==> config.mk <==
export PLATFORM = ihp-sg13g2
export DESIGN_NAME = x_mem_2p_player_flat
export DESIGN_NICKNAME = d
export VERILOG_FILES = /design/src/rtl/x_mem_2p_player_pkg.sv /design/src/rtl/x_mem_2p_player_if.sv /design/src/rtl/x_mem_2p_player_tick.sv /design/src/rtl/x_mem_2p_player.sv /design/src/flat_wrapper.sv
export SDC_FILE = /design/constraint.sdc
export NUM_CORES = 1
export LEC_CHECK = 0
export ABC_AREA = 1
export BUFFER_PORTS_ARGS = -buffer_cell sg13g2_buf_4
export CORE_MARGIN = 35
export CORE_UTILIZATION = 42
export DETAILED_ROUTE_END_ITERATION = 10
export MAX_ROUTING_LAYER = Metal4
export PLACE_DENSITY_LB_ADDON = 0.2
export SLEW_MARGIN = 10
export SYNTH_ARGS = -nofsm -noshare
export SYNTH_HDL_FRONTEND = slang
export SYNTH_HIERARCHICAL = 1
export SYNTH_SLANG_ARGS = --single-unit
==> constraint.sdc <==
create_clock -name i_clk -period 3.25 [get_ports i_clk]
set_input_delay 0.8125 -clock i_clk [delete_from_list [all_inputs] [get_ports i_clk]]
set_output_delay 0.8125 -clock i_clk [all_outputs]
set_load 0.01 [all_outputs]
==> src/rtl/x_mem_2p_player_pkg.sv <==
// Shared types and constants for the 2048x2 sample-memory player.
package x_mem_player_pkg;

    localparam int unsigned ADDR_W         = 11;
    localparam int unsigned DATA_W         = 2;
    localparam int unsigned WORDS_PER_BYTE = 4;

    typedef enum logic [1:0] {
        IDLE = 2'd0,
        LOAD = 2'd1,
        PLAY = 2'd2
    } state_e;

endpackage

==> src/rtl/x_mem_2p_player_if.sv <==
// Host load port, playback control, DAC sample stream and memory pins of the player.
// master: the player itself; slave: host + memory side.
interface x_mem_2p_player_if #(
    parameter int unsigned ADDR_W = 11,
    parameter int unsigned DATA_W = 2,
    parameter int unsigned DIV_W  = 16
);
    logic              i_load_valid;
    logic [7:0]        i_load_data;
    logic              o_load_ready;
    logic              i_clear;
    logic              i_start;
    logic              i_stop;
    logic [DIV_W-1:0]  i_div;
    logic [DATA_W-1:0] o_sample;
    logic              o_sample_valid;
    logic              o_done;
    logic              o_busy;
    logic [ADDR_W:0]   o_len;
    logic [ADDR_W-1:0] o_mem_addr;
    logic              o_mem_we;
    logic [DATA_W-1:0] o_mem_wdata;
    logic [DATA_W-1:0] i_mem_rdata;

    modport master (
        input  i_load_valid, i_load_data, i_clear, i_start, i_stop, i_div, i_mem_rdata,
        output o_load_ready, o_sample, o_sample_valid, o_done, o_busy, o_len,
               o_mem_addr, o_mem_we, o_mem_wdata
    );

    modport slave (
        output i_load_valid, i_load_data, i_clear, i_start, i_stop, i_div, i_mem_rdata,
        input  o_load_ready, o_sample, o_sample_valid, o_done, o_busy, o_len,
               o_mem_addr, o_mem_we, o_mem_wdata
    );
endinterface

==> src/rtl/x_mem_2p_player_tick.sv <==
// Sample-period down-counter: strobes when it reaches 0, then reloads to div.
// Held at 0 while disabled so the first strobe lands on the first enabled cycle.
module x_mem_player_tick #(
    parameter int unsigned DIV_W = 16
) (
    input  logic             i_clk,
    input  logic             i_rst,
    input  logic             i_en,
    input  logic [DIV_W-1:0] i_div,
    output logic             o_tick
);
    logic [DIV_W-1:0] cnt_q, cnt_d;

    // Next count: reload on strobe, count down otherwise, park at 0 when disabled.
    always_comb begin
        cnt_d = '0;
        if (i_en) begin
            if (cnt_q == '0) cnt_d = i_div;
            else             cnt_d = cnt_q - DIV_W'(1);
        end
    end

    // Counter register.
    always_ff @(posedge i_clk) begin
        if (i_rst) cnt_q <= '0;
        else       cnt_q <= cnt_d;
    end

    assign o_tick = i_en && (cnt_q == '0);
endmodule

==> src/rtl/x_mem_2p_player.sv <==
// Sample-memory player: unpacks host bytes into 2-bit words written to the
// single-port memory, then plays them back to the DAC at a programmable period.
// Build option: X_MEM_PLAYER_LOOP_EN makes playback wrap until stopped.
module x_mem_2p_player #(
    parameter int unsigned ADDR_W = 11,
    parameter int unsigned DATA_W = 2,
    parameter int unsigned DIV_W  = 16
) (
    input  logic              i_clk,
    input  logic              i_rst,
    x_mem_2p_player_if.master bus
);
    import x_mem_player_pkg::*;

`ifdef X_MEM_PLAYER_LOOP_EN
    localparam bit LOOP_EN = 1'b1;
`else
    localparam bit LOOP_EN = 1'b0;
`endif

    localparam int unsigned   LEN_W    = ADDR_W + 1;
    localparam logic [LEN_W-1:0] LEN_FULL = {1'b1, {ADDR_W{1'b0}}};

    state_e            state_q, state_d;
    logic [LEN_W-1:0]  len_q, len_d;
    logic [7:0]        byte_q, byte_d;
    logic [1:0]        wcnt_q, wcnt_d;
    logic [ADDR_W-1:0] rd_ptr_q, rd_ptr_d;
    logic [DIV_W-1:0]  div_q, div_d;
    logic              fin_q, fin_d;     // final read already issued
    logic              pend_q, pend_d;   // read issued last cycle, data arriving now
    logic              last_q, last_d;   // that read was the final word
    logic [DATA_W-1:0] sample_q, sample_d;
    logic              sample_valid_q, sample_valid_d;
    logic              done_q, done_d;

    logic              load_ready;
    logic              play_en;
    logic              tick;
    logic              rd_fire;
    logic              last_word;
    logic              mem_we;
    logic [ADDR_W-1:0] mem_addr;
    logic [DATA_W-1:0] mem_wdata;

    assign play_en = (state_q == PLAY);

    x_mem_player_tick #(.DIV_W(DIV_W)) u_tick (
        .i_clk  (i_clk),
        .i_rst  (i_rst),
        .i_en   (play_en),
        .i_div  (div_q),
        .o_tick (tick)
    );

    // Next-state, memory pin drive and sample capture.
    always_comb begin
        state_d        = state_q;
        len_d          = len_q;
        byte_d         = byte_q;
        wcnt_d         = wcnt_q;
        rd_ptr_d       = rd_ptr_q;
        div_d          = div_q;
        fin_d          = fin_q;
        pend_d         = 1'b0;
        last_d         = 1'b0;
        sample_d       = sample_q;
        sample_valid_d = 1'b0;
        done_d         = 1'b0;
        mem_we         = 1'b0;
        mem_addr       = '0;
        mem_wdata      = '0;
        rd_fire        = 1'b0;
        load_ready     = (state_q == IDLE) && (len_q != LEN_FULL) && !bus.i_start;
        last_word      = ({1'b0, rd_ptr_q} == (len_q - LEN_W'(1)));

        case (state_q)
            IDLE: begin
                if (bus.i_start && (len_q != '0)) begin
                    state_d  = PLAY;
                    rd_ptr_d = '0;
                    div_d    = bus.i_div;
                    fin_d    = 1'b0;
                end else begin
                    if (bus.i_clear) len_d = '0;
                    if (bus.i_load_valid && load_ready) begin
                        state_d = LOAD;
                        byte_d  = bus.i_load_data;
                        wcnt_d  = '0;
                    end
                end
            end

            LOAD: begin
                mem_we    = 1'b1;
                mem_addr  = len_q[ADDR_W-1:0];
                mem_wdata = byte_q[DATA_W-1:0];
                byte_d    = byte_q >> DATA_W;
                len_d     = len_q + LEN_W'(1);
                wcnt_d    = wcnt_q + 2'd1;
                if (wcnt_q == 2'(WORDS_PER_BYTE - 1)) state_d = IDLE;
            end

            PLAY: begin
                rd_fire = tick && !fin_q;
                if (rd_fire) begin
                    mem_addr = rd_ptr_q;
                    if (LOOP_EN) begin
                        rd_ptr_d = last_word ? '0 : rd_ptr_q + ADDR_W'(1);
                    end else begin
                        rd_ptr_d = rd_ptr_q + ADDR_W'(1);
                        fin_d    = last_word;
                        last_d   = last_word;
                    end
                end
                // Stop wins over everything: the in-flight read is simply dropped.
                if (bus.i_stop) begin
                    state_d = IDLE;
                end else begin
                    pend_d = rd_fire;
                    if (pend_q) begin
                        sample_d       = bus.i_mem_rdata;
                        sample_valid_d = 1'b1;
                        if (!LOOP_EN && last_q) begin
                            done_d  = 1'b1;
                            state_d = IDLE;
                        end
                    end
                end
            end

            default: state_d = IDLE;
        endcase
    end

    // State and datapath registers.
    always_ff @(posedge i_clk) begin
        if (i_rst) begin
            state_q        <= IDLE;
            len_q          <= '0;
            byte_q         <= '0;
            wcnt_q         <= '0;
            rd_ptr_q       <= '0;
            div_q          <= '0;
            fin_q          <= 1'b0;
            pend_q         <= 1'b0;
            last_q         <= 1'b0;
            sample_q       <= '0;
            sample_valid_q <= 1'b0;
            done_q         <= 1'b0;
        end else begin
            state_q        <= state_d;
            len_q          <= len_d;
            byte_q         <= byte_d;
            wcnt_q         <= wcnt_d;
            rd_ptr_q       <= rd_ptr_d;
            div_q          <= div_d;
            fin_q          <= fin_d;
            pend_q         <= pend_d;
            last_q         <= last_d;
            sample_q       <= sample_d;
            sample_valid_q <= sample_valid_d;
            done_q         <= done_d;
        end
    end

    assign bus.o_load_ready   = load_ready;
    assign bus.o_busy         = (state_q != IDLE);
    assign bus.o_len          = len_q;
    assign bus.o_sample       = sample_q;
    assign bus.o_sample_valid = sample_valid_q;
    assign bus.o_done         = done_q;
    assign bus.o_mem_we       = mem_we;
    assign bus.o_mem_addr     = mem_addr;
    assign bus.o_mem_wdata    = mem_wdata;
endmodule

==> src/flat_wrapper.sv <==
// flat-port wrapper written by rule: the top's interface ports become plain ports
module x_mem_2p_player_flat import x_mem_player_pkg::*;
#(
    parameter int unsigned ADDR_W = 11,
    parameter int unsigned DATA_W = 2,
    parameter int unsigned DIV_W  = 16
)
  (i_clk, i_rst, bus_i_load_valid, bus_i_load_data, bus_i_clear, bus_i_start, bus_i_stop, bus_i_div, bus_i_mem_rdata, bus_o_load_ready, bus_o_sample, bus_o_sample_valid, bus_o_done, bus_o_busy, bus_o_len, bus_o_mem_addr, bus_o_mem_we, bus_o_mem_wdata);
  x_mem_2p_player_if #(.ADDR_W(ADDR_W), .DATA_W(DATA_W), .DIV_W(DIV_W)) bus_i ();
  input  logic i_clk;
  input  logic i_rst;
  input wire logic [$bits(bus_i.i_load_valid)-1:0] bus_i_load_valid;
  input wire logic [$bits(bus_i.i_load_data)-1:0] bus_i_load_data;
  input wire logic [$bits(bus_i.i_clear)-1:0] bus_i_clear;
  input wire logic [$bits(bus_i.i_start)-1:0] bus_i_start;
  input wire logic [$bits(bus_i.i_stop)-1:0] bus_i_stop;
  input wire logic [$bits(bus_i.i_div)-1:0] bus_i_div;
  input wire logic [$bits(bus_i.i_mem_rdata)-1:0] bus_i_mem_rdata;
  output wire logic [$bits(bus_i.o_load_ready)-1:0] bus_o_load_ready;
  output wire logic [$bits(bus_i.o_sample)-1:0] bus_o_sample;
  output wire logic [$bits(bus_i.o_sample_valid)-1:0] bus_o_sample_valid;
  output wire logic [$bits(bus_i.o_done)-1:0] bus_o_done;
  output wire logic [$bits(bus_i.o_busy)-1:0] bus_o_busy;
  output wire logic [$bits(bus_i.o_len)-1:0] bus_o_len;
  output wire logic [$bits(bus_i.o_mem_addr)-1:0] bus_o_mem_addr;
  output wire logic [$bits(bus_i.o_mem_we)-1:0] bus_o_mem_we;
  output wire logic [$bits(bus_i.o_mem_wdata)-1:0] bus_o_mem_wdata;
  assign bus_i.i_load_valid = bus_i_load_valid;
  assign bus_i.i_load_data = bus_i_load_data;
  assign bus_i.i_clear = bus_i_clear;
  assign bus_i.i_start = bus_i_start;
  assign bus_i.i_stop = bus_i_stop;
  assign bus_i.i_div = bus_i_div;
  assign bus_i.i_mem_rdata = bus_i_mem_rdata;
  assign bus_o_load_ready = bus_i.o_load_ready;
  assign bus_o_sample = bus_i.o_sample;
  assign bus_o_sample_valid = bus_i.o_sample_valid;
  assign bus_o_done = bus_i.o_done;
  assign bus_o_busy = bus_i.o_busy;
  assign bus_o_len = bus_i.o_len;
  assign bus_o_mem_addr = bus_i.o_mem_addr;
  assign bus_o_mem_we = bus_i.o_mem_we;
  assign bus_o_mem_wdata = bus_i.o_mem_wdata;
  x_mem_2p_player #(.ADDR_W(ADDR_W), .DATA_W(DATA_W), .DIV_W(DIV_W)) u_core (.i_clk(i_clk), .i_rst(i_rst), .bus(bus_i));
endmodule
==> results.sh, run 1 <==
export IMPL_status="complete, but fails checks"
export IMPL_violations="fanout limit"
export IMPL_cp_required_ns=2.44
export IMPL_synthDistinctLibCells=25
export IMPL_yosys_register_bits=74
export IMPL_wl_metal4_um=264
export IMPL_synth_area_um2=7544
export IMPL_swShare_pct=16.38
export IMPL_layout_drive_gt1_share_pct=15.68
export IMPL_row_count=34
export IMPL_ir_drop_mv=6.355
export IMPL_setup_viol=0
export IMPL_switching_power_w=0.0003319
export IMPL_grt_max_degree=17
export IMPL_core_um2=17210
export IMPL_p_leak_nw=528.7
export IMPL_seqPwrFrac_pct=62.8
export IMPL_hpwlAfterDp_um=12260
export IMPL_num_vias=3738
export IMPL_path_class="reg -> out"
export IMPL_grt_usage_pct=6.789
export IMPL_diodes=0
export IMPL_routed_wl_um=15240
export IMPL_io_buffers=63
export IMPL_cts_tree="done"
export IMPL_ant_nets=0
export IMPL_dr_pass1_iters=4
export IMPL_post_dp_cell_area_um2=8952
export IMPL_synth_comb_area_leader="simple AND/OR/NAND/NOR gates"
export IMPL_critPathLaunchType="flip-flop"
export IMPL_syn_avg_cell_area_um2=14.21
export IMPL_grt_pass1_vias=3787
export IMPL_cts_root_buf="buf_4"
export IMPL_drtIter0Drc=265
export IMPL_io_pins=64
export IMPL_multi_input_area_um2=3251
export IMPL_yosysWarnings=5
export IMPL_final_hold_violation_count=0
export IMPL_power_density_nw_per_um2=213.6
export IMPL_period_share_pct=93.79
export IMPL_final_core_util_pct=55.12
export IMPL_path_cells="nor2_2, nand3_1, nor3_2, nand3_1, nor3_2, nand3_1, nor3_2, inv_4, nor3_2, nor2b_2, nand2_2, buf_8, o21ai_1, buf_4"
export IMPL_finClkSkew_ns=0.004567
export IMPL_fin_nets=736
export IMPL_hold_start="u_core/last_q$_SDFF_PP0_"
export IMPL_drc_errors=0
export IMPL_die_x_um=204.0
export IMPL_grt_first_pass_wirelength_um=23920
export IMPL_via_per_inst=5.280
export IMPL_fin_setup_tns_ns=0
export IMPL_route_metal3_wl_um=6518
export IMPL_crit_path_frequent_cell="nor3_2"
export IMPL_nFillCells=986
export IMPL_synthXorXnorAreaFrac_pct=3.078
export IMPL_cp_slowest_stage_delay_ns=0.20
export IMPL_worstPathArrival_ns=2.24
export IMPL_synthToLayoutAreaGrowth_pct=25.76
export IMPL_wl_metal2_um=8455
export IMPL_intPower_w=0.001694
export IMPL_max_freq_ghz=0.3281
export IMPL_die_y_um=204.0
export IMPL_stdcell_area_um2=9488
export IMPL_crit_path_start="u_core/u_tick/cnt_q[1]$_SDFF_PP0_"
export IMPL_ctsHtreeMaxLevel=4
export IMPL_antenna_found_initial=0
export IMPL_overflow=0
export IMPL_ctsLongestPathBuffers=2
export IMPL_initial_core_util_pct=43.83
export IMPL_timing_final_ws_setup_ns=0.2018
export IMPL_dp_slack_ns=0.2072
export IMPL_synthCells=531
export IMPL_yosys_most_used_dff="dfrbpq_1"
export IMPL_pwr_share_clk_pct=30.7
export IMPL_cts_buffers=17
export IMPL_period_needed_ns=3.048
export IMPL_tapCellCount=0
export IMPL_slowest_stage="dfrbpq_1"
export IMPL_worstMarginPinSlew_ns=0.3704
export IMPL_ff_latch_area_um2=3625
export IMPL_end_kind="primary output"
export IMPL_power_share_combinational_pct=6.5
export IMPL_clock_sinks=74
export IMPL_maxCapViolations=0
export IMPL_drv_fanout=1
export IMPL_highest_layer="Metal4"
export IMPL_drv_slew=0
export IMPL_crit_fanout=8
export IMPL_synth_compound_area_share_pct=16.16
export IMPL_yosys_area_share_simple_pct=23.67
export IMPL_muxShareOfSynthArea_pct=0
export IMPL_wire_per_inst_um=21.52
export IMPL_dieArea_um2=41630
export IMPL_layout_commonest_cell="inv_1"
export IMPL_clk_pin_slew_ns=0.03
export IMPL_clk_latency_ns=0.33
export IMPL_final_cell_mix="84 x inv_1, 74 x dfrbpq_1, 74 x tiehi, 65 x a21oi_1"
export IMPL_r2r_start="u_core/u_tick/cnt_q[1]$_SDFF_PP0_"
export IMPL_slew_headroom_pct=85.23
export IMPL_hp_class="reg -> reg"
export IMPL_ys_seq_area_share_pct=48.05
export IMPL_gp_congestion=0.6302
## worst max-delay path, delay by kind of cell (launching register included)
kind | cells | cell delay (ns)
buffers and inverters | 3 | 0.30
AND/OR/NAND/NOR | 10 | 1.32
flip-flops | 1 | 0.20
AO/OA/AOI/OAI | 1 | 0.10
## layout make-up
| cell class | instances | share of cell area [%] |
|---|---|---|
| sequential | 74 | 38.21 |
| multi-input combinational | 356 | 34.27 |
| timing repair buffer | 102 | 12.79 |
| tie | 74 | 5.661 |
| inverter | 79 | 4.590 |
| clock buffer | 17 | 4.131 |
| clock inverter | 6 | 0.3442 |
## flip-flops by register name (all words and copies together) (netlist names)
name                       cells
u_core/state_q                 2
u_core/bus.o_done              1
u_core/rd_ptr_q               11
u_core/last_q                  1
u_core/fin_q                   1
u_core/bus.o_len              12
u_core/bus.o_sample_valid      1
u_core/bus.o_sample            2
u_core/div_q                  16
u_core/u_tick/cnt_q           16
u_core/pend_q                  1
u_core/wcnt_q                  2
u_core/byte_q                  8
## metrics by stage
| step | power, W | hold WS [ns] | instances |
|---|---|---|---|
| floorplan | 0.001368 | 0.2613 | 603 |
| global placement | 0.001413 | 0.2767 | 674 |
| detailed placement | 0.001416 | 0.2810 | 674 |
| CTS | 0.002045 | 0.2881 | 699 |
| global route | 0.002100 | 0.3048 | 708 |
| finish | 0.002027 | 0.2872 | 708 |
## cells in the mapped netlist, types with 3 or more instances
cell type   n  area, µm²
buf_1      12      87.09
nor2_2      4      43.55
dfrbpq_1   74       3625
nor3_1     24      217.7
a21oi_2     9      130.6
nand2b_1    8      72.58
xnor2_1    15      217.7
a21oi_1    65      589.7
buf_8       5      117.9
buf_2       3      27.22
nor2_1     44      319.3
nor2b_1    15      136.1
nor3_2      5      81.65
o21ai_1    51      462.7
nand2_2     8      87.09
nand2_1    65      471.7
inv_1      78      424.6
nand3_1    36      326.6
## logic make-up (layout without fill, tap and decap cells)
group	Yosys count	in the layout
AO/OA/AOI/OAI	128	128
AND/OR/NAND/NOR	212	212
other	2	74
flip-flops	74	74
XOR/XNOR	16	16
buffers and inverters	99	204
## power by group through the flow
stage                     Combinational [W]  Sequential, W  Clock (W)
after floorplan                   0.0000850        0.00128          0
after global placement             0.000127        0.00129          0
after detailed placement           0.000129        0.00129          0
after CTS                          0.000129        0.00127   0.000642
after global routing               0.000148        0.00127   0.000677
final                              0.000131        0.00127   0.000622
## metal layers
layer,GRT usage [%],up-vias
Metal4,0,0
Metal2,12.24,1642
Metal1,-,2048
Metal3,7.857,48
Metal5,-,-
## final timing paths
check                                       to  slack (ns)  cells past startpoint
setup / recovery             bus_o_mem_addr[2]        0.20                     14
hold / removal    u_core/bus.o_done$_SDFF_PP0_        0.29                      2
setup reg to reg     u_core/fin_q$_SDFFE_PP0P_        0.73                     23
hold reg to reg   u_core/bus.o_done$_SDFF_PP0_        0.29                      2
## repair_timing
action	in CTS	in global routing
setup buffers	2	9
gates resized for setup	1	5
pin swaps	2	6
setup endpoints to repair	8	10
cloned	0	0
hold buffers	0	0
(Power assumes the default switching activity.)
==> inputs of run 2 (changes only) <==
==> constraint.sdc (replaced) <==
create_clock -name i_clk -period 3.3 [get_ports i_clk]
set_input_delay 0.825 -clock i_clk [delete_from_list [all_inputs] [get_ports i_clk]]
set_output_delay 0.825 -clock i_clk [all_outputs]
set_load 0.01 [all_outputs]
==> results.sh, run 2 (synthesis gave the netlist of run 1 again) <==
export IMPL_antenna_found_initial=0
export IMPL_die_x_um=204.0
export IMPL_ctsHtreeMaxLevel=4
export IMPL_rsz0062_at_grt="no"
export IMPL_layout_commonest_cell="inv_1"
export IMPL_num_vias=3669
export IMPL_p_leak_nw=525.4
export IMPL_tapCellCount=0
export IMPL_ctsLongestPathBuffers=2
export IMPL_crit_path_frequent_cell="nor3_2"
export IMPL_gp_congestion=0.6300
export IMPL_overflow=0
export IMPL_drtIter0Drc=207
export IMPL_diodes=0
export IMPL_slew_headroom_pct=85.41
export IMPL_fin_nets=734
export IMPL_report_power_total_w=0.001995
export IMPL_via_per_inst=5.197
export IMPL_die_y_um=204.0
export IMPL_slowest_stage="dfrbpq_1"
export IMPL_worstPathArrival_ns=2.24
export IMPL_hp_class="reg -> reg"
export IMPL_holdWs_ns=0.2875
export IMPL_grt_pass1_vias=3699
export IMPL_setup_viol=0
export IMPL_routed_wl_um=15310
export IMPL_final_cells=706
export IMPL_ir_drop_mv=6.019
export IMPL_worst_path_buf_inv=3
export IMPL_period_share_pct=92.85
export IMPL_fin_setup_tns_ns=0
export IMPL_path_delay_family="simple AND/OR/NAND/NOR gates"
export IMPL_placedCellCount=675
export IMPL_power_density_nw_per_um2=210.8
export IMPL_cts_root_buf="buf_4"
export IMPL_synthToLayoutAreaGrowth_pct=25.44
export IMPL_io_buffers=63
export IMPL_row_count=34
export IMPL_cts_tree="done"
export IMPL_crit_fanout=8
export IMPL_initial_core_util_pct=43.83
export IMPL_dieArea_um2=41630
export IMPL_clock_sinks=74
export IMPL_grt_first_pass_wirelength_um=23660
export IMPL_max_freq_ghz=0.3264
export IMPL_status="complete, but fails checks"
export IMPL_drv_fanout=1
export IMPL_finClkSkew_ns=0.006258
export IMPL_io_pins=64
export IMPL_wire_per_inst_um=21.69
export IMPL_path_cells="nor2_2, nand3_1, nor3_2, nand3_1, nor3_2, nand3_1, nor3_2, inv_4, nor3_2, nor2b_2, nand2_2, buf_4, o21ai_1, buf_4"
export IMPL_grt_max_degree=17
export IMPL_end_kind="primary output"
export IMPL_cp_slowest_stage_delay_ns=0.21
export IMPL_dr_pass1_iters=4
export IMPL_critPathLaunchType="flip-flop"
export IMPL_clk_latency_ns=0.33
export IMPL_cts_hold_buf=0
export IMPL_final_hold_violation_count=0
export IMPL_cts_buffers=17
export IMPL_path_class="reg -> out"
export IMPL_worstMarginPinSlew_ns=0.3659
export IMPL_layout_drive_gt1_share_pct=15.72
export IMPL_grt_usage_pct=6.792
export IMPL_clk_pin_slew_ns=0.03
export IMPL_ant_nets=0
export IMPL_final_cell_mix="84 x inv_1, 74 x dfrbpq_1, 74 x tiehi, 65 x buf_4, 65 x a21oi_1"
export IMPL_core_um2=17210
export IMPL_cp_required_ns=2.47
export IMPL_violations="fanout limit"
export IMPL_period_needed_ns=3.064
export IMPL_drc_errors=0
export IMPL_maxCapViolations=0
export IMPL_drv_slew=0
export IMPL_hpwlAfterDp_um=12370
export IMPL_final_core_util_pct=54.99
[run 2: worst paths after layout]
kind | from | end | slack [ns] | cells past startpoint
worst max-delay path | u_core/u_tick/cnt_q[0]$_SDFF_PP0_ | bus_o_mem_addr[8] | 0.24 | 14
worst min-delay path | u_core/div_q[4]$_SDFFE_PP0P_ | u_core/div_q[4]$_SDFFE_PP0P_ | 0.29 | 2
worst max register to register | u_core/u_tick/cnt_q[0]$_SDFF_PP0_ | u_core/fin_q$_SDFFE_PP0P_ | 0.80 | 23
worst min register to register | u_core/div_q[4]$_SDFFE_PP0P_ | u_core/div_q[4]$_SDFFE_PP0P_ | 0.29 | 2
[run 2: power by group]
group	total (W)	internal (W)	switching (W)
combinational	0.000129	0.0000535	0.0000754
sequential	0.00125	0.00124	0.00000950
clock	0.000612	0.000370	0.000241
[run 2: repair_timing]
item | 4_1_cts | 5_1_grt
gates resized for setup | 0 | 5
pin swaps | 2 | 6
setup endpoints to repair | 8 | 10
setup buffers | 2 | 6
[run 2: tightest hold or removal path: cells and delay by family, from the launching register on]
kind	cells	cell delay (ns)
DFF	1	0.18
buffers and inverters	1	0.03
AOI/OAI and AO/OA	1	0.05
[run 2: area by class of cell]
class,count,area (µm²)
Timing Repair Buffer,100,1190
Clock buffer,17,391.9
Tie cell,74,537.1
Multi-Input combinational cell,356,3251
Inverter,79,435.5
Clock inverter,6,32.66
Sequential cell,74,3625
Fill cell,1011,7747
[run 2: metal layers]
layer	global-route usage, %	vias up	wire length, µm
Metal4	0	0	175
Metal2	12.40	1592	8611
Metal3	7.733	31	6523
Metal1	-	2046	-
Metal5	-	-	0
[run 2: through the flow]
stage | setup WS, ns | area, µm²
after global placement | 0.3480 | 8960
final | 0.2361 | 9464
after floorplan | 0.4154 | 8067
after detailed placement | 0.2397 | 8960
after global routing | 0.01678 | 9464
after CTS | 0.03438 | 9399
